==> config.mk <==
export PLATFORM = ihp-sg13g2
export DESIGN_NAME = register_bank
export DESIGN_NICKNAME = d
export VERILOG_FILES = /design/src/rtl/tau_pkg.sv /design/src/rtl/load_hold_buffer.sv /design/src/rtl/register_bank.sv
export SDC_FILE = /design/constraint.sdc
export NUM_CORES = 1
export LEC_CHECK = 0
export ABC_AREA = 1
export BUFFER_PORTS_ARGS = -buffer_cell sg13g2_buf_2
export CAP_MARGIN = 5
export CORE_UTILIZATION = 25
export DETAILED_ROUTE_END_ITERATION = 10
export PLACE_DENSITY = 0.42
export REMOVE_ABC_BUFFERS = 1
export SETUP_SLACK_MARGIN = 0.4
export SYNTH_ARGS = -nofsm -noshare
export SYNTH_HDL_FRONTEND = slang
export SYNTH_SLANG_ARGS = --single-unit
==> constraint.sdc <==
create_clock -name clk -period 3.65 [get_ports clk]
set_input_delay 0.73 -clock clk [delete_from_list [all_inputs] [get_ports clk]]
set_output_delay 0.73 -clock clk [all_outputs]
set_load 0.02 [all_outputs]
==> src/rtl/tau_pkg.sv <==
// Shared constants and types for the register bank: register indices, FSM states and the
// default data width.
package tau_pkg;

  localparam int unsigned DEFAULT_WORD_SIZE = 8;

  localparam logic [2:0] REG_A = 3'd0;
  localparam logic [2:0] REG_B = 3'd1;
  localparam logic [2:0] REG_C = 3'd2;
  localparam logic [2:0] REG_D = 3'd3;
  localparam logic [2:0] REG_E = 3'd4;
  localparam logic [2:0] REG_F = 3'd5;
  localparam logic [2:0] REG_G = 3'd6;
  localparam logic [2:0] REG_H = 3'd7;

  typedef enum logic [1:0] {
    EMPTY = 2'd0,
    HELD  = 2'd1,
    FORCE = 2'd2
  } bank_state_e;

endpackage

==> src/rtl/load_hold_buffer.sv <==
// One-entry holding buffer for a load that lost write-port arbitration to the ALU.
module load_hold_buffer import tau_pkg::*; #(
  parameter int unsigned WORD_SIZE = DEFAULT_WORD_SIZE
) (
  input  logic                 clk,
  input  logic                 rst_n,
  input  logic                 load,
  input  logic                 drain,
  input  logic                 kill,
  input  logic [2:0]           load_sel,
  input  logic [WORD_SIZE-1:0] load_data,
  output logic                 valid,
  output logic [2:0]           sel,
  output logic [WORD_SIZE-1:0] data
);

  logic                 valid_q;
  logic [2:0]           sel_q;
  logic [WORD_SIZE-1:0] data_q;

  always_ff @(posedge clk or negedge rst_n) begin
    if (!rst_n) begin
      valid_q <= 1'b0;
      sel_q   <= '0;
      data_q  <= '0;
    end else if (load) begin
      valid_q <= 1'b1;
      sel_q   <= load_sel;
      data_q  <= load_data;
    end else if (drain || kill) begin
      valid_q <= 1'b0;
    end
  end

  assign valid = valid_q;
  assign sel   = sel_q;
  assign data  = data_q;

endmodule

==> src/rtl/register_bank.sv <==
// Eight-entry register bank with a single write port shared by ALU writeback and load return;
// colliding loads are parked in a holding buffer and force-drained after STARVE_LIMIT blocks.
module register_bank import tau_pkg::*; #(
  parameter int unsigned WORD_SIZE    = DEFAULT_WORD_SIZE,
  parameter int unsigned STARVE_LIMIT = 4
) (
  input  logic                 clk,
  input  logic                 rst_n,
  input  logic                 alu_wr_en,
  input  logic [2:0]           alu_wr_sel,
  input  logic [WORD_SIZE-1:0] alu_wr_data,
  input  logic                 ld_valid,
  input  logic [2:0]           ld_sel,
  input  logic [WORD_SIZE-1:0] ld_data,
  output logic                 ld_ready,
  output logic                 wb_stall,
  output logic                 load_pending,
  output logic [WORD_SIZE-1:0] reg_a,
  output logic [WORD_SIZE-1:0] reg_b,
  output logic [WORD_SIZE-1:0] reg_c,
  output logic [WORD_SIZE-1:0] reg_d,
  output logic [WORD_SIZE-1:0] reg_e,
  output logic [WORD_SIZE-1:0] reg_f,
  output logic [WORD_SIZE-1:0] reg_g,
  output logic [WORD_SIZE-1:0] reg_h
);

  bank_state_e          state_q, state_d;
  logic [3:0]           cnt_q, cnt_d;
  logic [4:0]           cnt_inc;
  logic [WORD_SIZE-1:0] regs_q [8];

  logic                 wr_en;
  logic [2:0]           wr_sel;
  logic [WORD_SIZE-1:0] wr_data;
  logic                 ld_accept;

  logic                 buf_load, buf_drain, buf_kill, buf_valid;
  logic [2:0]           buf_sel;
  logic [WORD_SIZE-1:0] buf_data;

  load_hold_buffer #(
    .WORD_SIZE(WORD_SIZE)
  ) u_hold (
    .clk      (clk),
    .rst_n    (rst_n),
    .load     (buf_load),
    .drain    (buf_drain),
    .kill     (buf_kill),
    .load_sel (ld_sel),
    .load_data(ld_data),
    .valid    (buf_valid),
    .sel      (buf_sel),
    .data     (buf_data)
  );

  always_ff @(posedge clk or negedge rst_n) begin
    if (!rst_n) begin
      state_q <= EMPTY;
      cnt_q   <= '0;
    end else begin
      state_q <= state_d;
      cnt_q   <= cnt_d;
    end
  end

  assign ld_accept = ld_valid && ld_ready;
  assign cnt_inc   = {1'b0, cnt_q} + 5'd1;

  always_comb begin
    state_d   = state_q;
    cnt_d     = cnt_q;
    wr_en     = 1'b0;
    wr_sel    = alu_wr_sel;
    wr_data   = alu_wr_data;
    buf_load  = 1'b0;
    buf_drain = 1'b0;
    buf_kill  = 1'b0;
    unique case (state_q)
      EMPTY: begin
        cnt_d = '0;
        if (alu_wr_en) begin
          wr_en = 1'b1;
          // Same-destination load is older than the ALU result, so it is simply dropped.
          if (ld_accept && (alu_wr_sel != ld_sel)) begin
            buf_load = 1'b1;
            state_d  = HELD;
          end
        end else if (ld_accept) begin
          wr_en   = 1'b1;
          wr_sel  = ld_sel;
          wr_data = ld_data;
        end
      end
      HELD: begin
        if (!alu_wr_en) begin
          wr_en     = 1'b1;
          wr_sel    = buf_sel;
          wr_data   = buf_data;
          buf_drain = 1'b1;
          state_d   = EMPTY;
          cnt_d     = '0;
        end else if (alu_wr_sel == buf_sel) begin
          wr_en    = 1'b1;
          buf_kill = 1'b1;
          state_d  = EMPTY;
          cnt_d    = '0;
        end else begin
          wr_en = 1'b1;
          cnt_d = (cnt_q == 4'hF) ? cnt_q : cnt_inc[3:0];
          if (cnt_inc == 5'(STARVE_LIMIT)) begin
            state_d = FORCE;
          end
        end
      end
      FORCE: begin
        wr_en     = 1'b1;
        wr_sel    = buf_sel;
        wr_data   = buf_data;
        buf_drain = 1'b1;
        state_d   = EMPTY;
        cnt_d     = '0;
      end
      default: begin
        state_d = EMPTY;
        cnt_d   = '0;
      end
    endcase
  end

  always_comb begin
    load_pending = (state_q == HELD) || (state_q == FORCE);
    ld_ready     = !load_pending;
    wb_stall     = (state_q == FORCE);
  end

  always_ff @(posedge clk or negedge rst_n) begin
    if (!rst_n) begin
      for (int i = 0; i < 8; i++) begin
        regs_q[i] <= '0;
      end
    end else if (wr_en) begin
      regs_q[wr_sel] <= wr_data;
    end
  end

  assign reg_a = regs_q[REG_A];
  assign reg_b = regs_q[REG_B];
  assign reg_c = regs_q[REG_C];
  assign reg_d = regs_q[REG_D];
  assign reg_e = regs_q[REG_E];
  assign reg_f = regs_q[REG_F];
  assign reg_g = regs_q[REG_G];
  assign reg_h = regs_q[REG_H];

endmodule

==> flow_summary.yaml, run 1 <==
run_status:
  status: "finished, violations left"
  violations: "max-fanout violations"
setup_path:
  cp-end-kind: "flip-flop"
  cp-start-kind: "input pin"
  criticalPathCategory: "input pin to flip-flop"
  r2r_setup_slack_ps: 1940
  cp_max_fo: 8
  r2r-start: "state_q[0]"
  cp_data_required_time_ps: 3830
  arrival_ps: 2140
  cp-startpoint: "ld_valid"
die:
  tap_cells: 0
  core_area_sq_um: 26800
  start_util_pct: 25.4
  num_io_pins: 93
  dieWidth_um: 200
  dieArea_sq_um: 40000
  fp-row-count: 43
  die_h_um: 200
cells_and_area:
  finalInstanceArea_sq_um: 8530
  finalNetCount: 566
  fin_util_pct: 31.9
  antenna_cells: 0
  drive_above_1_share_pct: 23.7
  fin_cells: 553
  syn_to_final_growth_pct: 25.4
timing:
  drv_fanout: 1
  rsz0062_at_grt: "false"
  hold_viol: 0
  tns_ps: 0
  fin_crit_ps: 1960
  period_share_pct: 53.8
  setup_viol: 0
  slew_headroom_pct: 73.9
  tightest_slew_ps: 654
  slew_viol_final: 0
  fmax_mhz: 509
  fin_worst_skew_ps: 24.2
clocking:
  numCtsBuffers: 17
  clk_pin_slew_ps: 30
  insertion_delay_ps: 310
  cts_resized: 0
  clk_path_buf_depth: 2
  htreeDepth: 4
  cts_tree: "done"
  cts_setup_buffers: 0
  cts_hold_buf: 0
  cts_num_sinks: 81
  root_buffer: "buf_8"
synthesis:
  ys_types: 19
  yosysSeqAreaShare_pct: 58.3
  ys.warnings.count: 1
  synth_area_sq_um: 6800
  syn_inst: 418
  synth-seq-cells: 81
  syn_avg_cell_area_sq_um: 16.3
place:
  dpl_cell_area_sq_um: 7700
  place_congestion: 0.513
  portBuffers: 92
  place_inst: 521
  dp_hpwl_mm: 12.7
power:
  p_leak_nw: 1180
  finalPower_mw: 3.75
  vdd.ir_drop.worst_uv: 12300
  power.density_nw_per_um2: 440
detailed_routing:
  metal2_length_mm: 8.71
  wl_per_cell_um: 30.5
  wl_metal4_um: 193
  first_pass_iters: 4
  first_iter_violations: 109
  vias: 3142
  ant_nets: 0
  via_per_inst: 5.68
  drc: 0
  routed_wl_mm: 16.9
  wl_metal3_mm: 7.96
global_route:
  grt_pass1_vias: 3391
  grt_max_degree: 17
  globalRouteTotalUtil_pct: 5.81
  overflow: 0
  grt_first_pass_wirelength_mm: 25.0
  antenna_found_initial: 0
flow_run:
  cap_violations: 0
min_path:
  min_from: "reg_g[3]"
  min_path_type: "flip-flop to flip-flop"
-- worst max-delay path, stage by stage --
cell and delay (ps):
buf_2 70, inv_1 70, nand2_1 60, nand2_1 90, nand3_1 70, nand3_1 120, nor2_1 160, buf_1 190
buf_1 170, buf_1 150, nand2_2 140, nand2_1 70, nand2_1 40
-- state kept, by name, summed over array words and instances (netlist names) --
signal,cells
cnt_q,4
reg_a,8
reg_b,8
reg_c,8
reg_d,8
reg_e,8
reg_f,8
reg_g,8
reg_h,8
state_q,2
u_hold.data,8
u_hold.sel,3
-- cells by family after synthesis --
family,count (synthesis),synth area share [%]
and+or+nand+nor,288,33.7
DFF,81,58.3
buffers and inverters,24,2.59
muxes,11,2.93
AOI/OAI and AO/OA,7,0.934
xor gates and xnor gates,7,1.49
-- Yosys cell counts (all sizes together) --
cell type | count | area share [%]
inv | 10 | 0.88
nor4 | 1 | 0.32
o21ai | 2 | 0.27
xnor2 | 7 | 1.5
nor2 | 14 | 1.9
nand2 | 213 | 23
buf | 14 | 1.7
nand4 | 4 | 0.64
nand3 | 50 | 6.7
mux2 | 11 | 2.9
dfrbpq | 81 | 58
a21oi | 5 | 0.67
nor3 | 2 | 0.27
nor2b | 4 | 0.53
-- placed cells by master, fill, tap and decap left out --
| master | instances |
|---|---|
| nor4_2 | 1 |
| nand4_1 | 4 |
| a21oi_1 | 5 |
| nor2b_1 | 4 |
| nand2_2 | 12 |
| nand3_1 | 50 |
| nor2_2 | 8 |
| nand2_1 | 201 |
| inv_4 | 1 |
| inv_1 | 24 |
| nor2_1 | 6 |
| nor3_1 | 2 |
| mux2_1 | 11 |
| buf_8 | 1 |
| dfrbpq_1 | 81 |
| buf_1 | 25 |
| buf_16 | 16 |
| buf_2 | 92 |
| o21ai_1 | 2 |
| xnor2_1 | 7 |
-- report_power, final --
group          total [mW]  internal (mW)  switching [mW]
clock network       0.977          0.669           0.307
logic               0.866          0.336           0.530
registers            1.91           1.76           0.154
total                3.75           2.76           0.990
-- stage by stage --
step           hold slack, ps  setup WS, ps
4_1_cts                   288          1700
6_report                  283          1690
3_5_place_dp              279          1360
5_1_grt                   299          1490
2_1_floorplan             275          1290
3_3_place_gp              277          1410
-- path summary, 6_finish.rpt --
check,endpoint,depth (start not counted)
max in group asynchronous,reg_c[7],5
hold / removal,reg_g[3],2
setup / recovery,reg_e[1],13
min in group asynchronous,reg_d[7],1
setup reg to reg,reg_e[1],12
hold reg to reg,reg_g[3],2
-- area by class of cell --
type | instances | area, sq um
clock buffer | 17 | 749
clock inverter | 15 | 81.6
fill | 1812 | 18200
inverter | 10 | 59.9
multi-input combinational | 313 | 2660
sequential | 81 | 3970
timing repair buffer | 117 | 1020
-- layer usage --
metal | vias to the layer above | global-route usage [%] | share of wire (%)
Metal2 | 1458 | 13.8 | 52
Metal4 | 0 | 0 | 1.1
Metal1 | 1663 | - | -
Metal3 | 21 | 9.83 | 47
Metal5 | - | 0 | 0
(Power assumes the default switching activity.)
==> run 2: changes to the inputs <==
Settings changed: ABC_AREA 1 to 0, PLACE_DENSITY 0.42 to 0.44.
Clock period 3.65 ns to 1.76 ns, I/O delays scaled along.
==> flow_summary.yaml, run 2 <==
run_status:
  status: "finished, violations left"
  violations: "max-fanout violations"
cells_and_area:
  drive_above_1_share_pct: 33.3
  fin_cells: 442
  final_common_cell: "buf_2"
  finalNetCount: 455
  layout_common_cells: "buf_2 (98), dfrbpq_1 (79), mux2_1 (74)"
  syn_to_final_growth_pct: 34.5
  antenna_cells: 0
  finalInstanceArea_sq_um: 8620
detailed_routing:
  vias: 2515
  drc: 0
  first_pass_iters: 4
  routed_wl_mm: 14.6
  ant_nets: 0
  first_iter_violations: 97
  via_per_inst: 5.69
  wl_per_cell_um: 33.0
synthesis:
  synth_area_sq_um: 6410
  synth_most_common_cell: "dfrbpq_1"
  yosysSeqAreaShare_pct: 61.9
  synth_commonest_cells: "dfrbpq_1 (81), mux2_1 (74), inv_1 (16), o21ai_1 (16), a22oi_1 (11)"
  synth-seq-cells: 81
  synth_top_area_share_pct: 61.9
  synth_ff_type: "dfrbpq_1"
  syn_inst: 270
  syn_avg_cell_area_sq_um: 23.7
  ys.warnings.count: 1
  ys_types: 29
  ys_top_cells_by_area: "dfrbpq_1 (62%), mux2_1 (21%), o21ai_1 (2.3%)"
  yosysTopAreaCell: "dfrbpq_1"
power:
  finalPower_mw: 7.65
  power.density_nw_per_um2: 887
  p_leak_nw: 1070
  vdd.ir_drop.worst_uv: 10100
flow_run:
  cap_violations: 0
global_route:
  globalRouteTotalUtil_pct: 5.16
  antenna_found_initial: 0
  grt_max_degree: 17
  grt_pass1_vias: 2779
  grt_first_pass_wirelength_mm: 21.5
  overflow: 0
die:
  start_util_pct: 25.9
  num_io_pins: 93
  core_area_sq_um: 24800
  die_h_um: 195
  dieWidth_um: 195
  dieArea_sq_um: 38100
  fp-row-count: 41
  tap_cells: 0
setup_path:
  cp_max_fo: 8
  cp-end-kind: "flip-flop"
  arrival_ps: 1560
  criticalPathCategory: "flip-flop to flip-flop"
  cp_data_required_time_ps: 1940
  cp-start-kind: "flip-flop"
timing:
  rsz0062_at_grt: "true"
  slew_viol_final: 0
  hold_viol: 0
  fin_crit_ps: 1380
  drv_fanout: 1
  period_share_pct: 78.5
  slew_headroom_pct: 87.5
  fin_worst_skew_ps: 8.39
  setup_viol: 0
  tightest_slew_ps: 313
  fmax_mhz: 724
  whs_ps: 254
  tns_ps: 0
clocking:
  numCtsBuffers: 17
  insertion_delay_ps: 300
  root_buffer: "buf_8"
  cts_hold_buf: 0
  clk_pin_slew_ps: 30
  clk_path_buf_depth: 2
  cts_num_sinks: 81
  cts_tree: "done"
  htreeDepth: 4
place:
  dp_hpwl_mm: 11.1
  place_congestion: 0.509
  dpl_cell_area_sq_um: 7420
  portBuffers: 92
  place_inst: 387
min_path:
  min_path_type: "input pin to flip-flop"
## run 2: changes by cell type after synthesis, sizes merged, moves of 5 or more
cell   before  now
nand2     213   10
mux2       11   74
nand3      50    9
o21ai       2   16
a22oi       0   11
nor2       14    6
inv        10   17
and2        0    6
buf        14    9
## run 2: critical path, stage by stage (launching register included)
cell      delay [ps]
dfrbpq_2         210
buf_8             90
nor2b_2           80
nand3_1          130
and2_2           130
a221oi_1         200
buf_1            130
nand2_2           70
buf_8             90
mux2_1           130
## run 2: stage by stage
step / util [%] / setup slack, ps
finish: 34.8 / 379
global placement: 30.0 / 65.2
CTS: 33.9 / 384
global route: 34.8 / 285
detailed placement: 30.0 / 83.2
floorplan: - / 66.5
## run 2: power breakdown
part | total (mW) | internal [mW] | switching (mW)
combinational | 1.80 | 0.904 | 0.892
clock | 2.00 | 1.38 | 0.612
sequential | 3.85 | 3.56 | 0.296
total | 7.65 | 5.85 | 1.80
## run 2: metal layers
metal / routed length [um] / global-route usage, %
Metal5: 0 / 0
Metal4: 54 / 0
Metal3: 7300 / 9.32
Metal2: 7260 / 11.5
## run 2: cell type report
type | instances | area, sq um
timing repair buffer | 149 | 1460
clock buffer | 17 | 749
sequential | 81 | 3970
multi-input combinational | 163 | 2260
clock inverter | 15 | 81.6
inverter | 17 | 98.0
fill | 1588 | 16100
## run 2: worst paths after layout
path                       startpoint       endpoint  slack, ps  cells past startpoint
setup reg to reg           state_q[0]       reg_d[5]        380                      9
hold / removal              ld_sel[0]  u_hold.sel[0]        250                      3
min in group asynchronous       rst_n       reg_f[2]        270                      1
hold reg to reg              cnt_q[0]       cnt_q[0]        290                      1
setup / recovery           state_q[0]       reg_d[5]        380                      9
max in group asynchronous       rst_n       reg_e[2]        970                      3
## run 2: repair_timing
action                     in CTS  in global routing
gates resized for setup        12                 22
setup buffers                  10                 13
pin swaps                       9                  9
setup endpoints to repair      64                 64
## run 2: cell families after synthesis
logic type	Yosys count	synth area share, %
compound gates	37	5.99
xor+xnor	7	1.59
mux	74	20.9
simple gates	45	6.57
flops	81	61.9
buf+inv	26	3.00
